$ cat config.mk
export PLATFORM = asap7
export DESIGN_NAME = fetch_pc_unit
export DESIGN_NICKNAME = d
export VERILOG_FILES = /design/src/rtl/fetch_pc_unit.sv
export SDC_FILE = /design/constraint.sdc
export NUM_CORES = 1
export LEC_CHECK = 0
export BUFFER_PORTS_ARGS = -buffer_cell BUFx2_ASAP7_75t_R
export CORE_UTILIZATION = 59
export CORNER = TC
export DETAILED_ROUTE_END_ITERATION = 10
export GPL_TIMING_DRIVEN = 0
export PLACE_DENSITY = 0.9
export SYNTH_ARGS = -nofsm -noshare
export SYNTH_HDL_FRONTEND = slang
export SYNTH_SLANG_ARGS = --single-unit
$ cat constraint.sdc
# times in ps, capacitances in fF
create_clock -name clk -period 335 [get_ports clk]
set_input_delay 33.5 -clock clk [delete_from_list [all_inputs] [get_ports clk]]
set_output_delay 33.5 -clock clk [all_outputs]
set_load 2 [all_outputs]
$ cat src/rtl/fetch_pc_unit.sv
`default_nettype none
// +--------------------------------------------------------------------+
// | fetch_pc_unit : PC register, next-PC resolution and return stack   |
// | Revision 1.0                                                        |
// +--------------------------------------------------------------------+
module fetch_pc_unit #(
  parameter int PC_WIDTH  = 10,
  parameter int OP_WIDTH  = 5,
  parameter int RAS_DEPTH = 4
) (
  input  logic                        clk,
  input  logic                        rst_n,
  input  logic                        start,
  input  logic                        halt,
  input  logic [OP_WIDTH-1:0]         opcode,
  input  logic                        jump,
  input  logic                        call,
  input  logic                        ret,
  input  logic [PC_WIDTH-1:0]         target,
  input  logic                        eq_flag,
  input  logic                        zero_flag,
  input  logic                        gt_flag,
  input  logic                        lt_flag,
  output logic [PC_WIDTH-1:0]         pc,
  output logic                        running,
  output logic                        done,
  output logic                        fault,
  output logic [$clog2(RAS_DEPTH):0]  ras_count
);

  localparam int c_ras_aw = $clog2(RAS_DEPTH);
  localparam int c_cnt_w  = c_ras_aw + 1;

  localparam logic [c_cnt_w-1:0] c_ras_full = c_cnt_w'(RAS_DEPTH);
  localparam logic [c_cnt_w-1:0] c_ras_zero = '0;

  localparam logic [OP_WIDTH-1:0] c_op_je  = OP_WIDTH'(5'b00011);
  localparam logic [OP_WIDTH-1:0] c_op_jz  = OP_WIDTH'(5'b00100);
  localparam logic [OP_WIDTH-1:0] c_op_jgt = OP_WIDTH'(5'b11001);
  localparam logic [OP_WIDTH-1:0] c_op_jlt = OP_WIDTH'(5'b11010);

  localparam logic [1:0] c_st_idle   = 2'd0;
  localparam logic [1:0] c_st_run    = 2'd1;
  localparam logic [1:0] c_st_halted = 2'd2;
  localparam logic [1:0] c_st_fault  = 2'd3;

  logic [1:0]          r_state;
  logic [1:0]          w_state_nxt;
  logic [PC_WIDTH-1:0] r_pc;
  logic [PC_WIDTH-1:0] w_pc_nxt;
  logic [PC_WIDTH-1:0] w_pc_inc;
  logic [c_cnt_w-1:0]  r_ras_cnt;
  logic [c_cnt_w-1:0]  w_ras_cnt_nxt;
  logic [c_ras_aw-1:0] w_wr_idx;
  logic [c_ras_aw-1:0] w_rd_idx;
  logic [PC_WIDTH-1:0] r_ras [RAS_DEPTH];
  logic                w_push;
  logic                w_taken;

  // Natural wrap of the PC width gives the modulo-2^PC_WIDTH increment.
  assign w_pc_inc = r_pc + PC_WIDTH'(1);
  assign w_wr_idx = r_ras_cnt[c_ras_aw-1:0];
  assign w_rd_idx = r_ras_cnt[c_ras_aw-1:0] - c_ras_aw'(1);

  always_comb begin
    case (opcode)
      c_op_je:  w_taken = eq_flag;
      c_op_jz:  w_taken = zero_flag;
      c_op_jgt: w_taken = gt_flag;
      c_op_jlt: w_taken = lt_flag;
      default:  w_taken = 1'b1;
    endcase
  end

  always_ff @(posedge clk or negedge rst_n) begin
    if (!rst_n) begin
      r_state   <= c_st_idle;
      r_pc      <= '0;
      r_ras_cnt <= '0;
    end else begin
      r_state   <= w_state_nxt;
      r_pc      <= w_pc_nxt;
      r_ras_cnt <= w_ras_cnt_nxt;
    end
  end

  always_comb begin
    w_state_nxt   = r_state;
    w_pc_nxt      = r_pc;
    w_ras_cnt_nxt = r_ras_cnt;
    w_push        = 1'b0;
    case (r_state)
      c_st_idle: begin
        if (start) begin
          w_state_nxt = c_st_run;
          w_pc_nxt    = '0;
        end
      end
      c_st_run: begin
        // Priority: halt, illegal call+ret, underflow, overflow, call, ret, jump.
        if (halt) begin
          w_state_nxt = c_st_halted;
        end else if (call && ret) begin
          w_state_nxt = c_st_fault;
        end else if (ret && (r_ras_cnt == c_ras_zero)) begin
          w_state_nxt = c_st_fault;
        end else if (call && (r_ras_cnt == c_ras_full)) begin
          w_state_nxt = c_st_fault;
        end else if (call) begin
          w_push        = 1'b1;
          w_ras_cnt_nxt = r_ras_cnt + c_cnt_w'(1);
          w_pc_nxt      = target;
        end else if (ret) begin
          w_ras_cnt_nxt = r_ras_cnt - c_cnt_w'(1);
          w_pc_nxt      = r_ras[w_rd_idx];
        end else if (jump && w_taken) begin
          w_pc_nxt = target;
        end else begin
          w_pc_nxt = w_pc_inc;
        end
      end
      c_st_halted: begin
        if (start) begin
          w_state_nxt   = c_st_run;
          w_pc_nxt      = '0;
          w_ras_cnt_nxt = '0;
        end
      end
      default: begin
        w_state_nxt = c_st_fault;
      end
    endcase
  end

  always_comb begin
    running = (r_state == c_st_run);
    done    = (r_state == c_st_halted);
    fault   = (r_state == c_st_fault);
  end

  for (genvar gi = 0; gi < RAS_DEPTH; gi++) begin : g_ras
    always_ff @(posedge clk or negedge rst_n) begin
      if (!rst_n) begin
        r_ras[gi] <= '0;
      end else if (w_push && (w_wr_idx == c_ras_aw'(gi))) begin
        r_ras[gi] <= w_pc_inc;
      end
    end
  end

  assign pc        = r_pc;
  assign ras_count = r_ras_cnt;

endmodule
`default_nettype wire

# ---- Word-level counts from Yosys, hierarchy flattened
# Index checks and enable logic that the tools add are counted.
dict set report totals {
  reg_bits 55
  input_bits 26
  output_inout_bits 16
}
dict set report op_classes {
  n_addsub 4
  order_cmp 1
  n_eq_ne 19
  muxes 33
  bitwise 1
  reduce_logical 17
}
# operator count
set ops {}
lappend ops {{2-to-1 mux 10 bit} 10}
lappend ops {{2-to-1 mux 3 bit} 7}
lappend ops {{binary-select mux 10 bit (select 2 bit)} 1}
lappend ops {{case mux 10 bit (2 select lines)} 1}
lappend ops {{adder 10 x 1 -> 10 bit (second input constant)} 1}
lappend ops {{equality test 5 bit (second input constant)} 2}
lappend ops {{2-to-1 mux 2 bit} 5}
lappend ops {{inequality test 2 bit (second input constant)} 5}
lappend ops {{equality test 2 bit (second input constant)} 4}
lappend ops {{logical AND 1 bit} 8}
lappend ops {{AND reduction 7 bit} 1}
lappend ops {{2-to-1 mux 1 bit} 6}
lappend ops {{case mux 3 bit (2 select lines)} 1}
lappend ops {{AND reduction 6 bit} 1}
lappend ops {{equality test 5 x 2 -> 1 bit (second input constant)} 1}
lappend ops {{equality test 5 x 3 -> 1 bit (second input constant)} 1}
lappend ops {{inequality test 5 x 2 -> 1 bit (second input constant)} 1}
lappend ops {{equality test 2 x 1 -> 1 bit (second input constant)} 2}
lappend ops {{zero test 2 bit} 2}
lappend ops {{case mux 1 bit (4 select lines)} 1}
lappend ops {{case mux 2 bit (2 select lines)} 1}
lappend ops {{nonzero test 2 bit} 2}
lappend ops {{adder 3 x 1 -> 3 bit (second input constant)} 1}
lappend ops {{equality test 3 bit (second input constant)} 1}
lappend ops {{other kinds (9)} 9}

# ---- Logic depth before layout (Yosys ltp)
# Gate-level depths: netlist of run 1.
dict set report logic_depth {
  ltp_word 12
  mapped_depth 8
}

# ---- Least setup slack after synthesis of run 1
# OpenSTA, ideal clock, no wires.
dict set report synth_timing {
  kind {flip-flop to flip-flop}
  from {register r_pc[0] (netlist: pc[0])}
  to {register r_pc[9] (netlist: pc[9])}
  setup_ps 8.5
  t_arrival_ps 299.2
  path_slack_ps 27.4
  stages_incl_launch_ff 8
  period_less_slack_ps 307.6
  path_cell_list {DFFASRHQNx1 BUFx6f OR4x1 OR4x1 OR3x1 XNOR2x1 OA211x2 AO22x2}
}
dict set report synth_between {
  elab_chain_cells 9
}
# element line
set synth_rtl {}
lappend synth_rtl {{from (decl)} 49} ;# logic [PC_WIDTH-1:0] r_pc;
lappend synth_rtl {{from (signal assigned)} 82} ;# r_pc <= w_pc_nxt;
lappend synth_rtl {{adder 10 x 1 -> 10 bit} 61} ;# assign w_pc_inc = r_pc + PC_WIDTH'(1);
lappend synth_rtl {{2-to-1 mux 10 bit} 116} ;# end else if (jump && w_taken) begin
lappend synth_rtl {{2-to-1 mux 10 bit} 113} ;# end else if (ret) begin
lappend synth_rtl {{2-to-1 mux 10 bit} 109} ;# end else if (call) begin
lappend synth_rtl {{2-to-1 mux 10 bit} 107} ;# end else if (call && (r_ras_cnt == c_ras_full)) begin
lappend synth_rtl {{2-to-1 mux 10 bit} 105} ;# end else if (ret && (r_ras_cnt == c_ras_zero)) begin
lappend synth_rtl {{2-to-1 mux 10 bit} 103} ;# end else if (call && ret) begin
lappend synth_rtl {{2-to-1 mux 10 bit} 101} ;# if (halt) begin
lappend synth_rtl {{case mux 10 bit (2 select lines)} 92} ;# case (r_state)
# No other way between the ends. The select of a mux whose other input is x is not followed.
# A chain may end at the register's enable or synchronous reset.

# ---- Worst setup path in the final report of run 1
dict set report layout_timing {
  from {register r_pc[0] (netlist: pc[0])}
  to {register r_pc[8] (netlist: pc[8])}
}
# The elaborated chain is that of the path after synthesis.

==> impl_metrics.yaml, run 1 <==
outcome:
  status: "complete, no violations"
yosys:
  synth_xor_area_share_pct: 2.39
  syn-cell-area_um2: 47.6
  synth.avg_cell_area_um2: 0.140
  yosysUniqueCellTypes: 31
  yosys_warnings: 1
  synth-compound-area-share_pct: 25.5
  synthSimpleGateAreaFrac_pct: 22.5
  ys_seq_area_share_pct: 43.8
  synth_cells: 341
  synthAdderAreaFrac_pct: 0
  ys_ff_latch: 55
  synth_comb_area_leader: "compound AO/OA/AOI/OAI gates"
sta:
  setup_tns_ps: 0
  hold_viol_final: 0
  hold_slack_ps: 4.36
  min_period_ps: 321
  setup_viol: 0
  tightest_slew_ps: 250
  rsz0062_at_grt: "false"
  finClkSkew_ps: 7.94
  finalCritPeriodShare_pct: 95.9
  slew_headroom_pct: 21.9
  fmax_ghz: 3.11
  drv_slew: 0
global_route:
  grtUsageTotal_pct: 9.77
  grt_pass1_wl_um: 1570
  grt_pass1_vias: 3368
  grt_max_degree: 56
  grt_remaining_overflow: 0
die:
  rows: 32
  initial_utilization_pct: 61.9
  die_h_um: 11.0
  die-width_um: 11.0
  die_area_um2: 121
  core_area_um2: 77.0
  io_pins: 42
power_and_ir_drop:
  peakVddDrop_v: 0.00213
  total_leakage_power_nw: 47.5
  comb_power_share_pct: 10.9
  clkPwrFrac_pct: 35.6
  p_seq_share_pct: 53.5
  power.density_mw_per_mm2: 4900
  p_int_mw: 0.192
  p_sw_mw: 0.0851
  switching_share_pct: 30.7
clocking:
  cts_sinks: 55
  cts-buffers-inserted: 5
  htree_levels: 2
  clock-root-buffer: "BUFx2"
  cts_buffer_depth: 2
  clk_pin_slew_ps: 54
  cts_tree: "done"
  cts_resized: 0
  worstSkewPairLatency_ps: 62
finish:
  layout.cells.non_filler: 516
  finalNetCount: 477
  antennaDiodeCount: 0
  fillers: 381
  layout-drive-gt1-share_pct: 30.3
  final_common_cell: "BUFx2"
  design_area_um2: 56.5
  final_cell_mix: "BUFx2 (73), AO21x1 (56), DFFASRHQNx1 (55), TIEHIx1 (55), NOR2x1 (40)"
  final_util_pct: 73.4
  syn_to_final_growth_pct: 18.5
placement:
  gp_congestion: 0.560
  post_dp_cell_area_um2: 54.7
  place.port_buffers: 39
  dp.cells: 498
  hpwlAfterDp_um: 712
detailed_routing:
  firstDrtPassIters: 4
  wl_per_cell_um: 1.82
  drt_drc_violations_left: 0
  ant_nets: 0
  routed_wl_um: 937
  drt-initial-drc-count: 103
  vias: 3607
  vias_per_cell: 6.99
job:
  max-cap-violations: 0
setup_path:
  crit_path_frequent_cell: "OR4x1"
  endpoint_kind: "flip-flop"
  path_max_fanout: 9
  path_cells: "BUFx6f > OR4x1 > OR4x1 > OR3x1 > AND2x2 > OA211x2 > AO22x2"
  crit_path_max_incr_delay_ps: 70
  required_ps: 404
  worstSetupPathType: "flip-flop to flip-flop"
  arrival_ps: 390
  cpMaxStageDelayCell: "DFFASRHQNx1"
  critPathLaunchType: "flip-flop"
hold_path:
  hold_path.class: "primary input to flip-flop"
==> sequential cells by signal (all words and copies together) (netlist names) <==
name,cells
r_ras,40
r_state,2
ras_count,3
pc,10
==> area by class of cell <==
cell class / count / area [um^2] / area share, %
Sequential cell: 55 / 20.8 / 36.9
Tie cell: 55 / 2.41 / 4.26
Tap cell: 64 / 1.87 / 3.30
Clock buffer: 6 / 0.569 / 1.01
Multi-Input combinational cell: 238 / 24.0 / 42.5
Timing Repair Buffer: 50 / 3.66 / 6.48
Buffer: 20 / 1.53 / 2.71
Clock inverter: 2 / 0.437 / 0.775
Inverter: 26 / 1.14 / 2.01
==> metal layers <==
metal / global-route usage, % / wire, um
M2: 23.1 / 333
M3: 20.2 / 467
M4: 1.85 / 111
M5: 2.50 / 25
M6: 0 / 0
M7: 0 / 0
==> stage by stage <==
step / power (mW) / setup slack (ps)
finish: 0.277 / 13.9
global placement: 0.181 / 12.8
global route: 0.284 / 6.83
detailed placement: 0.182 / 8.13
CTS: 0.277 / 4.90
floorplan: 0.171 / 27.4
==> cell usage after synthesis (all sizes together) <==
master	number	area, um^2
OR5	2	0.233
NOR2	40	3.50
AND4	4	0.408
AND2	18	1.57
XNOR2	5	0.816
DFFASRHQN	55	20.8
TIEHI	1	0.0437
INV	26	1.14
AOI21	2	0.233
AO31	2	0.467
AO22	8	1.08
OA211	17	1.98
OR2	5	0.437
OR3	16	1.40
OAI21	6	0.700
AOI211	1	0.175
AND3	4	0.350
OR4	8	0.816
OA21	9	0.919
NAND2	18	1.57
AO21	56	4.90
AND5	1	0.117
AO32	2	0.233
XOR2	2	0.321
BUF	21	1.60
AO221	1	0.146
NAND3	2	0.321
OAI22	9	1.31
==> power groups by stage <==
| stage | clock network, mW | logic [mW] | registers [mW] |
|---|---|---|---|
| finish | 0.0987 | 0.0301 | 0.148 |
| detailed placement | 0 | 0.0277 | 0.154 |
| floorplan | 0 | 0.0174 | 0.154 |
| global route | 0.104 | 0.0319 | 0.148 |
| CTS | 0.0997 | 0.0297 | 0.148 |
| global placement | 0 | 0.0274 | 0.154 |
==> cells by family (layout without fill, tap and decap cells) <==
family                    Yosys count  count (layout)
and+or+nand+nor                   118             118
AOI/OAI and AO/OA                 113             113
buffers and inverters              47             104
DFF                                55              55
other                               1              55
xor gates and xnor gates            7               7
==> critical path: cells and delay by family (launching register included) <==
kind,cells,cell delay [ps]
flip-flops,1,70
AND/OR/NAND/NOR,4,171
buffers and inverters,1,26
AO/OA/AOI/OAI,2,59
==> worst paths after layout <==
path	startpoint	endpoint	slack (ps)	depth (start not counted)
worst min-delay path	halt	r_state[0]	4	4
min in group asynchronous	rst_n	ras_count[1]	14	1
max in group asynchronous	rst_n	r_ras[23]	269	1
worst min register to register	r_ras[17]	r_ras[17]	67	2
worst max-delay path	pc[0]	pc[8]	14	7
worst max register to register	pc[0]	pc[8]	14	7
==> repair_timing <==
action	4_1_cts	5_1_grt
endpoints found under the hold margin	10	0
hold buffers	10	0
setup endpoints to repair	0	10
setup buffers	0	1
No activity file was read; power rests on OpenSTA's default activity.
==> run 2, diff against run 1 <==
--- a/config.mk
+++ b/config.mk
@@ -6,11 +6,12 @@
 export NUM_CORES = 1
 export LEC_CHECK = 0
 export BUFFER_PORTS_ARGS = -buffer_cell BUFx2_ASAP7_75t_R
-export CORE_UTILIZATION = 59
+export CORE_UTILIZATION = 60
 export CORNER = TC
+export CTS_BUF_LIST = BUFx4_ASAP7_75t_R
 export DETAILED_ROUTE_END_ITERATION = 10
 export GPL_TIMING_DRIVEN = 0
-export PLACE_DENSITY = 0.9
+export PLACE_DENSITY = 0.91
 export SYNTH_ARGS = -nofsm -noshare
 export SYNTH_HDL_FRONTEND = slang
 export SYNTH_SLANG_ARGS = --single-unit
==> run 2 against run 1 <==
Utilization shrank 0.31 points; sequential cell count is the same; non-clock buffer count shrank 8; via count shrank 2.8%; cell area shrank 1.0%; clock-buffer cell count is the same; sequential power is essentially flat; largest cell class unchanged.
==> impl_metrics.yaml, run 2 (synthesis results as in run 1) <==
outcome:
  status: "complete, no violations"
sta:
  drv_slew: 0
  fmax_ghz: 3.06
  min_period_ps: 327
  setup_tns_ps: 0
  hold_slack_ps: 2.14
  layout_setup_ws_ps: 8.18
  hold_viol_final: 0
  setup_viol: 0
  finalCritPeriodShare_pct: 97.6
  finClkSkew_ps: 5.81
  rsz0062_at_grt: "false"
  slew_headroom_pct: 22.2
  tightest_slew_ps: 249
die:
  io_pins: 42
  rows: 32
  die_area_um2: 119
  die_h_um: 10.9
  core_area_um2: 76.5
  initial_utilization_pct: 62.3
  die-width_um: 10.9
setup_path:
  required_ps: 378
  crit_family: "buffers and inverters"
  critPathLaunchType: "flip-flop"
  crit_buf_inv: 4
  arrival_ps: 370
  worstSetupPathType: "flip-flop to flip-flop"
  path_cells: "BUFx2 > INVx1 > AND3x1 > AND5x1 > BUFx2 > BUFx2 > OA21x2"
  crit_path_frequent_cell: "BUFx2"
  cpMaxStageDelayCell: "DFFASRHQNx1"
  path_max_fanout: 10
  crit_path_max_incr_delay_ps: 60
  endpoint_kind: "flip-flop"
finish:
  design_area_um2: 55.9
  final_cell_mix: "BUFx2 (60), AO21x1 (56), DFFASRHQNx1 (55), TIEHIx1 (55), NOR2x1 (40)"
  final_util_pct: 73.0
  regArea_um2: 20.8
  multiInputGateArea_um2: 24.0
  fillers: 397
  antennaDiodeCount: 0
  syn_to_final_growth_pct: 17.3
  layout.cells.non_filler: 508
  layout-drive-gt1-share_pct: 29.1
  finalNetCount: 469
  largest_register_ffs: 40
  largest_register: "r_ras"
  final_common_cell: "BUFx2"
detailed_routing:
  wl_per_cell_um: 1.81
  wl_m2_um: 321
  m3WireLength_um: 470
  vias: 3507
  wl_m4_um: 106
  firstDrtPassIters: 4
  vias_per_cell: 6.90
  routed_wl_um: 921
  drt_drc_violations_left: 0
  drt-initial-drc-count: 68
  ant_nets: 0
placement:
  gp_congestion: 0.559
  pre_cts_slack_ps: 5.17
  place.port_buffers: 39
  hpwlAfterDp_um: 717
  dp.cells: 498
  post_dp_cell_area_um2: 54.7
clocking:
  cts_sinks: 55
  clock-root-buffer: "BUFx4"
  cts_tree: "done"
  clk_pin_slew_ps: 30
  htree_levels: 2
  cts-buffers-inserted: 5
  cts_buffer_depth: 2
  worstSkewPairLatency_ps: 61
global_route:
  grt_remaining_overflow: 0
  grt_max_degree: 56
  grt_pass1_wl_um: 1510
  grtUsageTotal_pct: 9.54
  grt_pass1_vias: 3236
power_and_ir_drop:
  peakVddDrop_v: 0.00243
  power.density_mw_per_mm2: 4930
  power_mw: 0.276
  total_leakage_power_nw: 47.0
hold_path:
  hold_path.class: "primary input to flip-flop"
job:
  max-cap-violations: 0
-- run 2: path summary, 6_finish.rpt --
check	startpoint	to	slack, ps	cells after the start
min reg2reg	r_ras[21]	r_ras[21]	68	2
max	r_state[0]	r_ras[31]	8	7
min	start	r_state[1]	2	3
max reg2reg	r_state[0]	r_ras[31]	8	7
min in group asynchronous	rst_n	r_ras[21]	14	1
max in group asynchronous	rst_n	pc[3]	265	1
-- run 2: layout make-up --
type	instances	area share (%)
sequential	55	37.3
clock buffer	6	1.10
inverter	26	2.03
timing repair buffer	41	5.37
clock inverter	2	0.704
tap	64	3.34
multi-input combinational	238	43.0
tie	55	4.30
buffer	21	2.87
-- run 2: timing repair --
item,CTS,global route
hold buffers,1,0
gates resized for setup,0,0
endpoints found under the hold margin,1,0
setup buffers,0,1
endpoints found under the setup margin,0,1
-- run 2: worst register-to-register path: stages, from the launching register on --
cell and delay, ps:
DFFASRHQNx1 60, BUFx2 32, INVx1 19, AND3x1 39, AND5x1 45, BUFx2 40
BUFx2 47, OA21x2 29
-- run 2: per-layer routing --
metal  part of all wire (%)  vias up  global-route usage (%)
M1                        -     1334                       -
M2                       35     1908                    21.9
M3                       51      240                    19.9
M4                       12       25                    2.54
M5                      2.5        0                    2.08
M6                        0        0                       0
M7                        0        -                       0
-- run 2: report_power, final --
part / total, mW / internal (mW) / switching [mW]
logic: 0.0283 / 0.0105 / 0.0178
clock network: 0.0985 / 0.0361 / 0.0624
registers: 0.149 / 0.148 / 0.000686
==> run 3, diff against run 2 <==
--- a/config.mk
+++ b/config.mk
@@ -6,6 +6,7 @@
 export NUM_CORES = 1
 export LEC_CHECK = 0
 export BUFFER_PORTS_ARGS = -buffer_cell BUFx2_ASAP7_75t_R
+export CORE_ASPECT_RATIO = 1.5
 export CORE_UTILIZATION = 60
 export CORNER = TC
 export CTS_BUF_LIST = BUFx4_ASAP7_75t_R
==> run 3 against run 2 <==
Cell area up 0.18%; critical path depth unchanged; non-clock buffer count down 2; via count up 0.88%; fmax about the same; clock-buffer cell count down 1; setup slack worse by 0.18 ps; worst hold slack worse by 0.39 ps; global-route usage up 0.82 points; total power up 0.25%; sequential cell count unchanged; critical path type unchanged; largest power group unchanged.
==> impl_metrics.yaml, run 3 (synthesis results as in run 1) <==
global_route:
  grt_max_degree: 56
  grtUsageTotal_pct: 10.4
  grt_pass1_vias: 3461
  grt_pass1_wl_um: 1590
  grt_remaining_overflow: 0
finish:
  design_area_um2: 56.0
  final_cell_mix: "BUFx2 (59), AO21x1 (56), DFFASRHQNx1 (55), TIEHIx1 (55), NOR2x1 (40)"
  largest_register_ffs: 40
  final_common_cell: "BUFx2"
  finalNetCount: 467
  antennaDiodeCount: 0
  largest_register: "r_ras"
  layout-drive-gt1-share_pct: 28.7
  syn_to_final_growth_pct: 17.5
detailed_routing:
  m3WireLength_um: 554
  ant_nets: 0
  wl_m2_um: 285
  firstDrtPassIters: 4
  routed_wl_um: 961
  drt-initial-drc-count: 72
  wl_m4_um: 80
  vias: 3538
  wl_per_cell_um: 1.84
  vias_per_cell: 6.78
  drt_drc_violations_left: 0
sta:
  layout_setup_ws_ps: 8.00
  hold_slack_ps: 1.75
  finClkSkew_ps: 5.79
  fmax_ghz: 3.06
  rsz0062_at_grt: "false"
  tightest_slew_ps: 241
  finalCritPeriodShare_pct: 97.6
  setup_tns_ps: 0
  drv_slew: 0
  setup_viol: 0
  hold_viol_final: 0
  slew_headroom_pct: 24.6
  min_period_ps: 327
clocking:
  cts_resized: 0
  cts_tree: "done"
  htree_levels: 2
  cts_sinks: 55
  clk_pin_slew_ps: 32
  worstSkewPairLatency_ps: 62
  cts_buffer_depth: 2
  cts-buffers-inserted: 5
  clock-root-buffer: "BUFx4"
die:
  initial_utilization_pct: 61.0
  core_area_um2: 78.1
  io_pins: 42
  die-width_um: 9.28
  die_h_um: 12.9
  rows: 40
  die_area_um2: 120
power_and_ir_drop:
  peakVddDrop_v: 0.00274
  total_leakage_power_nw: 46.7
  power.density_mw_per_mm2: 4930
  power_mw: 0.276
setup_path:
  endpoint_kind: "flip-flop"
  worstSetupPathType: "flip-flop to flip-flop"
  r2r_cells: 7
  required_ps: 380
  path_max_fanout: 9
  critPathLaunchType: "flip-flop"
  arrival_ps: 372
placement:
  hpwlAfterDp_um: 749
  pre_cts_slack_ps: 12.4
  post_dp_cell_area_um2: 55.2
  place.port_buffers: 39
  gp_congestion: 0.589
hold_path:
  hold_path.class: "primary input to flip-flop"
  min_path_cells: 3
outcome:
  status: "complete, no violations"
job:
  max-cap-violations: 0
run 3: cell count changes in the layout (fill, tap and decap cells not counted):
cell / delta
INVx6: +2
INVx2: +1
INVx3: -1
BUFx3: -1
BUFx2: -1
BUFx4: -1
CKINVDCx5p33: -1
run 3: area by class of cell:
type / instances / area [um^2]
multi-input combinational: 238 / 24.0
fill: 462 / 22.2
sequential: 55 / 20.8
timing repair buffer: 40 / 2.92
tie: 55 / 2.41
tap: 80 / 2.33
buffer: 20 / 1.53
inverter: 26 / 1.14
clock buffer: 5 / 0.510
clock inverter: 3 / 0.292
run 3: worst max-delay path, stage by stage, from the launching register on:
cell         delay, ps
DFFASRHQNx1         66
BUFx6f              26
OR4x1               46
OR4x1               51
OR3x1               39
XNOR2x1             27
OA211x2             34
AO22x2              21
run 3: metrics by stage:
step | utilization [%] | std cells
after floorplan | - | 395
after global placement | 70.6 | 514
after detailed placement | 70.6 | 514
after global routing | 71.6 | 522
final | 71.6 | 522
after CTS | 71.7 | 523
run 3: power by group:
group          internal (mW)  switching (mW)
Sequential             0.148        0.000684
Combinational         0.0105          0.0178
Clock                 0.0325          0.0667
run 3: routing by layer:
layer	GRT usage, %	part of all wire, %	up-vias
M1	-	-	1329
M2	19.9	30	1944
M3	24.6	58	222
M4	2.07	8.3	43
M5	3.54	4.3	0
M6	0	0	0
M7	0	0	-
run 3: final timing paths:
path	slack [ps]	endpoint	startpoint
max	8	pc[9]	pc[0]
min	2	r_state[1]	start
max reg2reg	8	pc[9]	pc[0]
min reg2reg	69	r_ras[12]	r_ras[12]
max in group asynchronous	271	r_state[1]	rst_n
min in group asynchronous	14	r_ras[36]	rst_n
run 3: repair_timing:
item	4_1_cts	5_1_grt
hold endpoints to repair	1	0
endpoints found under the setup margin	0	1
hold buffers	1	0
setup buffers	0	0
